===== src/rtl/sirius_mem_pkg.sv =====
// Shared types for the memory-stage data access controller.
// Latency: n/a (types and constants only).
// Backpressure: n/a.
package sirius_mem_pkg;

  // Access sequencing states of the data-bus request controller.
  typedef enum logic [1:0] {
    IDLE = 2'd0,  // no access in flight
    REQ  = 2'd1,  // request presented, waiting for address acceptance
    WAIT = 2'd2,  // request accepted, waiting for completion
    DONE = 2'd3   // complete, waiting for the stage to advance
  } dmem_state_t;

  localparam logic [3:0] DMEM_STRB_NONE = 4'b0000;

endpackage


===== src/rtl/dmem_wbuf.sv =====
// Posted-write tracker: remembers a store accepted but not yet completed.
// Latency: wr_pending sets the cycle after acceptance, clears the cycle after bus_data_ok.
// Backpressure: holds off the next bus request while a posted write is outstanding.
//
// Ports: set (posted store accepted), data_ok (bus completion), req_in (controller
// wants to request), req_out (request actually presented on the bus).
// Used only when DMEM_POSTED_WRITE_EN is defined.
module dmem_wbuf (
  input  logic clk,
  input  logic rst,
  input  logic set,
  input  logic data_ok,
  input  logic req_in,
  output logic req_out
);

  logic wr_pending;

  // A new posted store can only be accepted when no write is pending, so set
  // and the completion of an older write never belong to the same request.
  always_ff @(posedge clk or negedge rst) begin
    if (!rst) begin
      wr_pending <= 1'b0;
    end else if (set) begin
      wr_pending <= 1'b1;
    end else if (data_ok) begin
      wr_pending <= 1'b0;
    end
  end

  // Keeping the request low while pending guarantees bus_data_ok is clearly
  // attributable to the posted write and never to the next access.
  assign req_out = req_in & ~wr_pending;

endmodule


===== src/rtl/dmem_req_ctrl.sv =====
// Sequences the memory stage's single-cycle data access onto a req/addr_ok/data_ok bus.
// Latency: min 3 cycles from mem_en to DONE (addr_ok in c1, data_ok in c2, data in c3).
// Backpressure: stall held through REQ/WAIT; DONE held under pipe_stall; bus_req never withdrawn.
//
// Ports: mem_* access from the stage, mem_rdata registered load data (valid in DONE),
// pipe_stall/flush from the pipeline, stall back to the stage, bus_* request channel
// (req/wr/wstrb/addr/wdata out, addr_ok/data_ok/rdata in). clk, async active-low rst.
// Option: DMEM_POSTED_WRITE_EN lets stores finish at address acceptance (posted).
module dmem_req_ctrl
  import sirius_mem_pkg::*;
#(
  parameter int ADDR_W = 32,
  parameter int DATA_W = 32
) (
  input  logic              clk,
  input  logic              rst,
  input  logic              mem_en,
  input  logic [3:0]        mem_wen,
  input  logic [ADDR_W-1:0] mem_addr,
  input  logic [DATA_W-1:0] mem_wdata,
  output logic [DATA_W-1:0] mem_rdata,
  input  logic              pipe_stall,
  input  logic              flush,
  output logic              stall,
  output logic              bus_req,
  output logic              bus_wr,
  output logic [3:0]        bus_wstrb,
  output logic [ADDR_W-1:0] bus_addr,
  output logic [DATA_W-1:0] bus_wdata,
  input  logic              bus_addr_ok,
  input  logic              bus_data_ok,
  input  logic [DATA_W-1:0] bus_rdata
);

  typedef struct packed {
    logic              wr;
    logic [3:0]        strb;
    logic [ADDR_W-1:0] addr;
    logic [DATA_W-1:0] wdata;
  } req_t;

`ifdef DMEM_POSTED_WRITE_EN
  localparam bit POSTED = 1'b1;
`else
  localparam bit POSTED = 1'b0;
`endif

  dmem_state_t       state_q, state_d;
  req_t              req_q, req_d;
  logic              cancel_q, cancel_d;
  logic [DATA_W-1:0] rdata_q, rdata_d;
  logic              req_gated;
  logic              accepted;
  logic              posted_set;

`ifdef DMEM_POSTED_WRITE_EN
  dmem_wbuf u_wbuf (
    .clk     (clk),
    .rst     (rst),
    .set     (posted_set),
    .data_ok (bus_data_ok),
    .req_in  (state_q == REQ),
    .req_out (req_gated)
  );
`else
  assign req_gated = (state_q == REQ);
`endif

  // addr_ok only counts when a request is actually visible on the bus.
  assign accepted   = (state_q == REQ) & req_gated & bus_addr_ok;
  // A live store may retire at acceptance; a flushed one still drains via WAIT.
  assign posted_set = POSTED & accepted & req_q.wr & ~cancel_q & ~flush;

  always_ff @(posedge clk or negedge rst) begin
    if (!rst) begin
      state_q  <= IDLE;
      req_q    <= '0;
      cancel_q <= 1'b0;
      rdata_q  <= '0;
    end else begin
      state_q  <= state_d;
      req_q    <= req_d;
      cancel_q <= cancel_d;
      rdata_q  <= rdata_d;
    end
  end

  always_comb begin
    state_d  = state_q;
    req_d    = req_q;
    cancel_d = cancel_q;
    rdata_d  = rdata_q;
    unique case (state_q)
      IDLE: begin
        if (mem_en && !flush) begin
          state_d     = REQ;
          cancel_d    = 1'b0;
          req_d.wr    = (mem_wen != DMEM_STRB_NONE);
          req_d.strb  = mem_wen;
          req_d.addr  = mem_addr;
          req_d.wdata = mem_wdata;
        end
      end
      REQ: begin
        // The request stays up even when flushed; the bus owns it once presented.
        if (flush) cancel_d = 1'b1;
        if (accepted) state_d = posted_set ? DONE : WAIT;
      end
      WAIT: begin
        if (bus_data_ok) begin
          if (cancel_q || flush) begin
            state_d  = IDLE;
            cancel_d = 1'b0;
          end else begin
            state_d = DONE;
            if (!req_q.wr) rdata_d = bus_rdata;
          end
        end else if (flush) begin
          cancel_d = 1'b1;
        end
      end
      DONE: begin
        if (!pipe_stall || flush) state_d = IDLE;
      end
      default: state_d = IDLE;
    endcase
  end

  // rst gates stall so the stage is free while the controller is held in reset.
  assign stall     = rst & (((state_q == IDLE) & mem_en & ~flush) |
                            (state_q == REQ) | (state_q == WAIT));
  assign bus_req   = req_gated;
  assign bus_wr    = req_q.wr;
  assign bus_wstrb = req_q.strb;
  assign bus_addr  = req_q.addr;
  assign bus_wdata = req_q.wdata;
  assign mem_rdata = rdata_q;

endmodule

===== config.mk =====
export PLATFORM = asap7
export DESIGN_NAME = dmem_req_ctrl
export DESIGN_NICKNAME = d
export VERILOG_FILES = /design/src/rtl/sirius_mem_pkg.sv /design/src/rtl/dmem_wbuf.sv /design/src/rtl/dmem_req_ctrl.sv
export SDC_FILE = /design/constraint.sdc
export NUM_CORES = 1
export LEC_CHECK = 0
export BUFFER_PORTS_ARGS = -buffer_cell BUFx2_ASAP7_75t_R
export CAP_MARGIN = 20
export CORE_MARGIN = 0.5
export CORE_UTILIZATION = 40
export CORNER = BC
export CTS_CLUSTER_DIAMETER = 30
export DETAILED_ROUTE_END_ITERATION = 8
export GPL_TIMING_DRIVEN = 0
export PLACE_DENSITY = 0.75
export SLEW_MARGIN = 20
export SYNTH_ARGS = -nofsm -noshare
export SYNTH_HDL_FRONTEND = slang
export SYNTH_SLANG_ARGS = --single-unit

===== constraint.sdc =====
# times in ps, capacitances in fF
create_clock -name clk -period 167 [get_ports clk]
set_input_delay 16.7 -clock clk [delete_from_list [all_inputs] [get_ports clk]]
set_output_delay 16.7 -clock clk [all_outputs]
set_load 5 [all_outputs]

# Word level (Yosys, flattened, before mapping)

Cells that the tools add are included.
W data, S select, Z words.

Eq/ne operators: 8
Muxes and demuxes: 11
Bitwise logic cells: 9
Reductions and logical operators: 12

Operators by type and width:

| kind                 | number |
|---|---|
| $mux W2              | 5 |
| $pmux W2 S4          | 1 |
| $reduce_and A4 Y1    | 2 |
| $ne A2 B2 Y1 const B | 3 |
| $and A1 B1 Y1        | 4 |
| $eq A2 B2 Y1 const B | 2 |
| $mux W1              | 4 |
| $reduce_bool A4 Y1   | 1 |
| $ne A3 B3 Y1 const B | 1 |
| $not A1 Y1           | 3 |
| $pmux W1 S3          | 1 |
| $reduce_and A3 Y1    | 1 |
| $reduce_bool A3 Y1   | 1 |
| $eq A2 B1 Y1 const B | 1 |
| $logic_not A1 Y1     | 2 |
| $logic_not A2 Y1     | 1 |
| $logic_or A1 B1 Y1   | 2 |
| $ne A2 B1 Y1 const B | 1 |
| $or A1 B1 Y1         | 2 |
| $reduce_and A2 Y1    | 1 |
| $logic_and A1 B1 Y1  | 1 |

Flip-flop bits (word level): 104
Bits of input ports: 107
Output and inout port bits: 103
Word-level logic and storage cells: 47

# Longest topological paths before layout

Gate-level depths: netlist (run 1).

Depth in word-level cells: 6
Gate-level depth with buffers: 7
Gate-level depth less buffers: 4

# Worst setup path after synthesis (run 1)

Ideal clock, no wire load.

Path kind: reg2reg
From: register state_q[0]
To: register rdata_q[0] (netlist: mem_rdata[0])
Setup time: 14.6 ps
Data arrival time: 157.1 ps
Data required time: 152.4 ps
Slack: -4.7 ps
Stages on the path, launching flop included: 8
Path buffers: 3
Period minus slack after synthesis: 171.7 ps
Cells stage by stage: DFFASRHQNx1 -> BUFx6f -> NAND2x2 -> OR5x1 -> BUFx6f -> BUFx12f -> NAND2x1 -> OA21x2

Longest elaborated chain between the ends: 2

Ends and longest elaborated chain:

| what                               | RTL line            | RTL |
|---|---|---|
| from (decl)                        | dmem_req_ctrl.sv:48 | `dmem_state_t state_q, state_d;` |
| from (signal assigned)             | dmem_req_ctrl.sv:81 | `state_q <= state_d;` |
| $eq A2 B2 Y1                       | dmem_req_ctrl.sv:93 | `unique case (state_q)` |
| $reduce_and A4 Y1 (no source line) | n/a                 |  |
| to (signal assigned)               | dmem_req_ctrl.sv:84 | `rdata_q <= rdata_d;` |
| to (decl)                          | dmem_req_ctrl.sv:51 | `logic [DATA_W-1:0] rdata_q, rdata_d;` |

Every way passes these cells.
A chain may end at the register's enable or synchronous reset.

# Worst setup path in the final report (run 1)

From: register state_q[0]
To: register rdata_q[5] (netlist: mem_rdata[5])

The elaborated chain is that of the path after synthesis.

==> results of run 1 <==
-- cells in the mapped netlist, drive strengths merged --
| master | count |
|---|---|
| OR3 | 1 |
| AND3 | 3 |
| BUF | 23 |
| OAI21 | 1 |
| OA21 | 34 |
| TIEHI | 1 |
| OR2 | 1 |
| OR5 | 2 |
| AND2 | 70 |
| DFFASRHQN | 104 |
| AND4 | 2 |
| AO221 | 1 |
| AO21 | 74 |
| OA211 | 1 |
| NAND2 | 34 |
| INV | 107 |
-- layout make-up --
type                            instances  area [sq um]
Tap cell                               94         2.741
Fill cell                             681         45.34
Tie cell                              104         4.549
Sequential cell                       104         39.42
Timing Repair Buffer                  453         36.07
Multi-Input combinational cell        224         24.58
Clock inverter                          5        0.4520
Inverter                              107         4.709
Buffer                                 22         4.520
Clock buffer                           11         1.385
-- flip-flops by register name, summed over array words and instances (netlist names) --
register   count
bus_addr      32
bus_wdata     32
bus_wr         1
bus_wstrb      4
cancel_q       1
mem_rdata     32
state_q        2
-- what timing repair did --
action	in CTS	in global routing
setup buffers	9	8
gates resized for setup	45	135
pin swaps	3	44
endpoints found under the setup margin	80	103
hold buffers	180	30
hold endpoints to repair	132	26
cloned	5	12
-- final timing paths --
check	from	to	slack (ps)	cells past startpoint
worst min-delay path	mem_wen[1]	bus_wstrb[1]$_DFFE_PN0P_	2	4
worst min register to register	bus_wdata[26]$_DFFE_PN0P_	bus_wdata[26]$_DFFE_PN0P_	48	2
worst max register to register	state_q[0]$_DFFE_PN0P_	mem_rdata[5]$_DFFE_PN0P_	-22	7
worst max-delay path	state_q[0]$_DFFE_PN0P_	mem_rdata[5]$_DFFE_PN0P_	-22	7
min in group asynchronous	rst	mem_rdata[29]$_DFFE_PN0P_	8	5
max in group asynchronous	rst	bus_wdata[5]$_DFFE_PN0P_	103	6
-- report_power, final --
part | leakage, nW | switching (mW) | total (mW) | internal, mW
Clock | 1.48 | 0.336 | 0.568 | 0.232
Combinational | 60.4 | 1.70 | 3.14 | 1.43
Sequential | 12.3 | 0.268 | 1.92 | 1.65
-- logic make-up after synthesis --
| group | count (synthesis) |
|---|---|
| simple gates | 113 |
| flops | 104 |
| other cells | 1 |
| compound gates | 111 |
| buf+inv | 130 |
-- routing by layer --
metal  global-route usage, %  share of wire, %  vias up
M7                         0                 0        -
M6                         0                 0        0
M5                     3.024               3.2        0
M4                     4.398                13      101
M3                     22.32                52      594
M2                     25.49                32     3395
M1                         -                 -     2405
-- critical path: stages, from the launching register on --
cell         delay [ps]
DFFASRHQNx1          45
BUFx6f               17
NAND2x2               7
OR5x1                32
BUFx6f               22
BUFx12f              19
NAND2x1               9
OA21x2               17
-- through the flow --
stage | hold WS (ps) | setup WS (ps) | std cells | TNS, ps | power [mW]
2_1_floorplan | -0.2035 | -4.169 | 562 | -113.6 | 3.771
3_3_place_gp | 33.05 | -80.40 | 865 | -618.4 | 4.513
3_5_place_dp | 26.19 | -15.76 | 867 | -538.1 | 4.529
4_1_cts | -10.85 | -20.35 | 1077 | -651.9 | 5.261
5_1_grt | -0.3942 | -26.32 | 1124 | -1529 | 5.763
6_report | 1.608 | -21.86 | 1124 | -1158 | 5.625
==> impl_metrics.yaml, run 1 <==
timing:
  setup_violations: 94
  min_period_ps: 188.9
  rsz0062_at_grt: "true"
  relSlewSlack_pct: 67.16
  fin_crit_sh_pct: 113.1
  worst_slack_ps: -21.86
  slew_viol_final: 0
  worstMarginPinSlew_ps: 105.1
  hold_viol: 0
  finClkSkew_ps: 3.549
  max_freq_mhz: 5295
finish:
  area_growth_pct: 76.09
  layout-drive-gt1-share_pct: 61.94
  stdcell_area_sq_um: 118.4
  fin_nets: 1132
  final_util_pct: 72.31
  layout_common_cells: "BUFx2 (416), INVx1 (105), DFFASRHQNx1 (104), TIEHIx1 (104), AO21x1 (66)"
  n_antenna_cell: 0
  final_common_cell: "BUFx2"
floorplanning:
  row_count: 47
  die_w_microns: 13.97
  die_h_microns: 13.97
  initial_core_util_pct: 41.07
  dieArea_sq_um: 195.1
  ioPinCount: 210
  core_sq_um: 163.8
global_routing:
  grt_max_degree: 49
  grt_usage_pct: 11.24
  grt_pass1_wl_microns: 2788
  grt_overflow_total: 0
  grt_pass1_vias: 5889
route:
  wl_m3_microns: 1080
  wl_microns: 2087
  drcViolationCount: 0
  wl_m4_microns: 280
  avgRoutedWirePerCell_microns: 1.857
  viasPerCell: 5.778
  vias: 6495
  drt_iter0_markers: 149
  first_pass_iters: 4
  wl_m2_microns: 659
  antenna_left: 0
clock_network:
  clock_latency_ps: 50
  cts_buffers: 9
  clkTransAtPathRegs_ps: 23
  htreeDepth: 3
  clockBufferDepth: 2
  cts_sinks: 104
  cts_tree: "done"
  root_buffer: "BUFx4"
logic_synthesis:
  syn_inst: 459
  synth_top_area_share_pct: 58.62
  ys_ff_latch: 104
  synthTopCellsByArea: "DFFASRHQNx1 (59%), AND2x2 (9.1%), AO21x1 (8.6%)"
  yosys.area_share.simple_pct: 14.94
  synth_cell_types: 23
  syn_area_per_cell_sq_um: 0.1465
  yosys.area.top_type: "DFFASRHQNx1"
  synth_compound_area_share_pct: 15.52
  synth_fa_ha_area_share_pct: 0
  yosys_warnings: 1
  synth_seq_area_share_pct: 58.62
  syn_area_sq_um: 67.26
  synth_comb_area_leader: "compound AO/OA/AOI/OAI gates"
  synth_xor_area_share_pct: 0
run:
  cap_violations: 0
pwr:
  peakVddDrop_uv: 11440
  p_per_area_nw_per_um2: 47500
  leakagePower_nw: 74.23
setup_path:
  worstSetupStartpointType: "flip-flop"
  arrival_ps: 225
  crit_fanout: 8
  end_kind: "flip-flop"
  required_ps: 203
  worstSetupPathType: "flip-flop to flip-flop"
status:
  violations: "negative setup slack"
  outcome: "complete, but fails checks"
placed_design:
  place_congestion: 0.5676
  port_buffers: 209
  post_dp_cell_area_sq_um: 90.41
  place_hpwl_microns: 1125
worst_hold_path:
  worst_hold_path_type: "input port to flip-flop"
(Power assumes the default switching activity.)
==> run 2: changes to the inputs <==
--- a/config.mk
+++ b/config.mk
@@ -13,6 +13,7 @@
 export CTS_CLUSTER_DIAMETER = 30
 export DETAILED_ROUTE_END_ITERATION = 8
 export GPL_TIMING_DRIVEN = 0
+export MAX_ROUTING_LAYER = M5
 export PLACE_DENSITY = 0.75
 export SLEW_MARGIN = 20
 export SYNTH_ARGS = -nofsm -noshare
==> impl_metrics.yaml, run 2 (same netlist as run 1, synthesis figures left out) <==
floorplanning:
  ioPinCount: 210
  core_sq_um: 163.8
  initial_core_util_pct: 41.07
  dieArea_sq_um: 195.1
  row_count: 47
  die_h_microns: 13.97
  die_w_microns: 13.97
timing:
  setup_violations: 102
  worst_slack_ps: -21.66
  rsz0062_at_grt: "true"
  hold_viol: 0
  finClkSkew_ps: 3.212
  worstMarginPinSlew_ps: 108.8
  whs_ps: 2.787
  slew_viol_final: 0
  min_period_ps: 188.7
  fin_crit_sh_pct: 113.0
  relSlewSlack_pct: 66.01
  max_freq_mhz: 5300
clock_network:
  clockBufferDepth: 2
  htreeDepth: 3
  cts_tree: "done"
  cts_buffers: 9
  clkTransAtPathRegs_ps: 22
  cts_sinks: 104
  root_buffer: "BUFx4"
  clock_latency_ps: 49
setup_path:
  rr_worst_depth: 7
  required_ps: 203
  crit_fanout: 8
  rrSetupSlack_ps: -22
  r2r-end: "mem_rdata[5]$_DFFE_PN0P_"
  arrival_ps: 225
  end_kind: "flip-flop"
  crit_chain: "BUFx6f, NAND2x2, OR5x1, BUFx6f, BUFx12f, NAND2x1, OA21x2"
  worstSetupPathType: "flip-flop to flip-flop"
  r2r_start: "state_q[0]$_DFFE_PN0P_"
  crit_path_max_incr_delay_ps: 45
  crit_slowest_cell: "DFFASRHQNx1"
  worstSetupStartpointType: "flip-flop"
  crit_top_cell: "BUFx6f"
status:
  outcome: "complete, but fails checks"
  violations: "negative setup slack"
global_routing:
  grt_usage_pct: 14.94
  grt_pass1_vias: 5994
  grt_overflow_total: 0
  grt_pass1_wl_microns: 2839
  grt_max_degree: 49
finish:
  area_growth_pct: 75.74
  layout_common_cells: "BUFx2 (418), INVx1 (105), DFFASRHQNx1 (104), TIEHIx1 (104), AO21x1 (66)"
  final_common_cell: "BUFx2"
  fin_nets: 1131
  n_antenna_cell: 0
  layout-drive-gt1-share_pct: 61.90
  fin_cells: 1123
  stdcell_area_sq_um: 118.2
pwr:
  leakagePower_nw: 73.97
  peakVddDrop_uv: 10660
  p_per_area_nw_per_um2: 47570
  finalPower_mw: 5.623
worst_hold_path:
  whs_endpoint: "bus_addr[2]$_DFFE_PN0P_"
  worst_hold_path_type: "input port to flip-flop"
  worstHoldStart: "mem_addr[2]"
  min_path_cells: 4
route:
  avgRoutedWirePerCell_microns: 1.855
  antenna_left: 0
  vias: 6505
  drcViolationCount: 0
  first_pass_iters: 4
  viasPerCell: 5.793
  wl_microns: 2083
  drt_iter0_markers: 149
placed_design:
  dp_slack_ps: -15.81
  place_congestion: 0.6011
  port_buffers: 209
  post_dp_cell_area_sq_um: 90.41
  placedCellCount: 867
  place_hpwl_microns: 1125
run:
  cap_violations: 0
==> run 2: cell types whose count changed in the layout (fill, tap and decap cells not counted) <==
| cell | previous run | this run |
|---|---|---|
| BUFx4f | 5 | 3 |
| BUFx12f | 17 | 20 |
| BUFx2 | 416 | 418 |
| BUFx6f | 26 | 22 |
| AND2x4 | 42 | 36 |
| AND2x2 | 28 | 34 |
==> run 2: metrics by stage <==
step,util [%],TNS [ps]
floorplan,-,-113.6
global placement,54.80,-622.6
detailed placement,55.20,-542.0
CTS,66.06,-690.2
global route,72.17,-1510
finish,72.17,-1041
==> run 2: routing by layer <==
layer	wire, microns	global-route usage (%)	part of all wire (%)	up-vias
M1	-	-	-	2403
M2	672	26.05	32	3437
M3	1051	22.81	50	569
M4	277	4.111	13	96
M5	80	3.514	3.8	0
M6	0	-	0	0
M7	0	-	0	-
==> run 2: cell type report <==
cell class / count / area, sq um
Sequential cell: 104 / 39.42
Fill cell: 692 / 45.58
Tap cell: 94 / 2.741
Tie cell: 104 / 4.549
Clock inverter: 5 / 0.4520
Timing Repair Buffer: 452 / 36.22
Multi-Input combinational cell: 224 / 24.23
Buffer: 22 / 4.491
Clock buffer: 11 / 1.385
Inverter: 107 / 4.709
==> run 2: report_power, final <==
| part | switching (mW) | internal [mW] | leakage, nW |
|---|---|---|---|
| sequential | 0.266 | 1.65 | 12.3 |
| clock | 0.332 | 0.232 | 1.48 |
| combinational | 1.70 | 1.44 | 60.1 |
| total | 2.30 | 3.32 | 74.0 |
==> run 2: how the worst max path moves through the flow <==
stage,startpoint,to,slack [ps],cells after the start
2_1_floorplan,state_q[0]$_DFFE_PN0P_,mem_rdata[0]$_DFFE_PN0P_,-4,7
3_3_place_gp,rst,stall,-81,3
3_5_place_dp,state_q[1]$_DFFE_PN0P_,bus_addr[11]$_DFFE_PN0P_,-16,6
4_1_cts,state_q[0]$_DFFE_PN0P_,stall,-20,5
5_1_grt,state_q[0]$_DFFE_PN0P_,mem_rdata[5]$_DFFE_PN0P_,-27,7
6_report,state_q[0]$_DFFE_PN0P_,mem_rdata[5]$_DFFE_PN0P_,-22,7
==> run 2: what timing repair did <==
item,CTS,global route
hold buffers,180,31
setup endpoints to repair,81,104
endpoints found under the hold margin,132,27
gates cloned,5,11
resized for setup,43,127
pin swaps,3,38
setup buffers,10,6
==> run 2: worst max-delay path, delay by kind of cell, from the launching register on <==
kind	cells	cell delay, ps
buffers and inverters	3	59
AOI/OAI and AO/OA	1	17
DFF	1	45
and+or+nand+nor	3	48
==> run 3: changes to the inputs <==
--- a/config.mk
+++ b/config.mk
@@ -7,12 +7,10 @@
 export LEC_CHECK = 0
 export BUFFER_PORTS_ARGS = -buffer_cell BUFx2_ASAP7_75t_R
 export CAP_MARGIN = 20
-export CORE_MARGIN = 0.5
 export CORE_UTILIZATION = 40
 export CORNER = BC
 export CTS_CLUSTER_DIAMETER = 30
 export DETAILED_ROUTE_END_ITERATION = 8
-export GPL_TIMING_DRIVEN = 0
 export MAX_ROUTING_LAYER = M5
 export PLACE_DENSITY = 0.75
 export SLEW_MARGIN = 20
==> constraint.sdc (replaced) <==
# times in ps, capacitances in fF
create_clock -name clk -period 167 [get_ports clk]
set_input_delay 16.7 -clock clk [delete_from_list [all_inputs] [get_ports clk]]
set_output_delay 16.7 -clock clk [all_outputs]
set_load 2 [all_outputs]
==> impl_metrics.yaml, run 3 (same netlist as run 1, synthesis figures left out) <==
status:
  outcome: "complete, but fails checks"
  violations: "negative hold slack, negative setup slack"
timing:
  max_freq_mhz: 5129
  min_period_ps: 195.0
  setup_violations: 102
  whs_ps: -1.398
  fin_crit_sh_pct: 116.7
  slew_viol_final: 0
  setup_tns_ps: -1299
  relSlewSlack_pct: 42.79
  finClkSkew_ps: 3.181
  rsz0062_at_grt: "true"
  worstMarginPinSlew_ps: 183.1
  worst_slack_ps: -27.96
  hold_viol: 1
route:
  wl_microns: 2076
  first_pass_iters: 4
  drt_iter0_markers: 165
  avgRoutedWirePerCell_microns: 1.865
  drcViolationCount: 0
  antenna_left: 0
  viasPerCell: 5.746
  vias: 6395
finish:
  layout_common_cells: "BUFx2 (417), INVx1 (105), DFFASRHQNx1 (104), TIEHIx1 (104), AND2x4 (68)"
  layout-drive-gt1-share_pct: 59.86
  nFillCells: 696
  n_antenna_cell: 0
  area_growth_pct: 72.21
  fin_nets: 1121
  final_common_cell: "BUFx2"
  multi_input_area_sq_um: 25.06
  seq_area_sq_um: 39.42
setup_path:
  worstSetupPathType: "flip-flop to flip-flop"
  end_kind: "flip-flop"
  required_ps: 203
  arrival_ps: 231
  worstSetupStartpointType: "flip-flop"
  crit_fanout: 11
pwr:
  leakagePower_nw: 69.24
  peakVddDrop_uv: 10280
  p_per_area_nw_per_um2: 43060
floorplanning:
  core_sq_um: 163.8
  die_h_microns: 14.97
  initial_core_util_pct: 41.07
  row_count: 47
  ioPinCount: 210
  die_w_microns: 14.97
  dieArea_sq_um: 224.0
global_routing:
  grt_usage_pct: 13.04
  grt_pass1_wl_microns: 2879
  grt_max_degree: 105
  grt_pass1_vias: 5831
  grt_overflow_total: 0
clock_network:
  clock_latency_ps: 49
  htreeDepth: 3
  cts_sinks: 104
  cts_buffers: 9
  clockBufferDepth: 2
  clkTransAtPathRegs_ps: 22
  cts_tree: "done"
  root_buffer: "BUFx4"
worst_hold_path:
  worst_hold_path_type: "input port to asynchronous set/reset pin"
placed_design:
  port_buffers: 209
  place_congestion: 0.6248
  dp_slack_ps: -6.688
  place_hpwl_microns: 1154
run:
  cap_violations: 0
[run 3: layout make-up]
type | instances | area share (%)
Inverter | 107 | 4.079
Clock buffer | 13 | 1.360
Clock inverter | 3 | 0.2392
Sequential cell | 104 | 34.04
Multi-Input combinational cell | 224 | 21.64
Timing Repair Buffer | 464 | 32.35
Tie cell | 104 | 3.927
Tap cell | 94 | 2.367
[run 3: metrics by stage]
step	area, sq um	util (%)	std cells	total power, mW
6_report	115.8	70.72	1113	4.987
5_1_grt	115.8	70.72	1113	5.140
4_1_cts	105.7	64.52	1065	4.697
3_5_place_dp	89.14	54.43	860	4.003
3_3_place_gp	89.14	54.43	860	3.988
2_1_floorplan	71.78	-	562	3.238
[run 3: path summary, 6_finish.rpt]
kind / from / to / slack [ps] / cells past startpoint
max: state_q[0]$_DFFE_PN0P_ / mem_rdata[5]$_DFFE_PN0P_ / -28 / 7
min: rst / mem_rdata[12]$_DFFE_PN0P_ / -1 / 3
max reg2reg: state_q[0]$_DFFE_PN0P_ / mem_rdata[5]$_DFFE_PN0P_ / -28 / 7
min reg2reg: mem_rdata[31]$_DFFE_PN0P_ / mem_rdata[31]$_DFFE_PN0P_ / 48 / 2
max in group asynchronous: rst / bus_wdata[18]$_DFFE_PN0P_ / 113 / 3
min in group clk: pipe_stall / state_q[1]$_DFFE_PN0P_ / 3 / 4
[run 3: what timing repair did]
action / CTS / global route
cloned: 3 / 9
endpoints found under the setup margin: 62 / 102
pin swaps: 4 / 67
hold endpoints to repair: 125 / 55
setup buffers: 7 / 12
gates resized for setup: 18 / 116
hold buffers: 179 / 30
[run 3: critical path, stage by stage (launching register included)]
cell	delay (ps)
DFFASRHQNx1	45
BUFx3	16
NAND2x2	6
OR5x2	48
BUFx6f	19
BUFx12f	15
NAND2x1	9
OA21x2	17
[run 3: per-layer routing]
metal,global-route usage [%],routed length (microns),vias to the layer above
M1,-,-,2383
M2,21.27,665,3326
M3,19.44,1048,566
M4,4.665,249,120
M5,4.036,113,0
M6,-,0,0
M7,-,0,-
[run 3: report_power, final]
| part | internal (mW) | total, mW | switching, mW |
|---|---|---|---|
| Clock | 0.244 | 0.563 | 0.319 |
| Sequential | 1.66 | 1.90 | 0.241 |
| Combinational | 1.37 | 2.53 | 1.16 |
| Total | 3.27 | 4.99 | 1.72 |
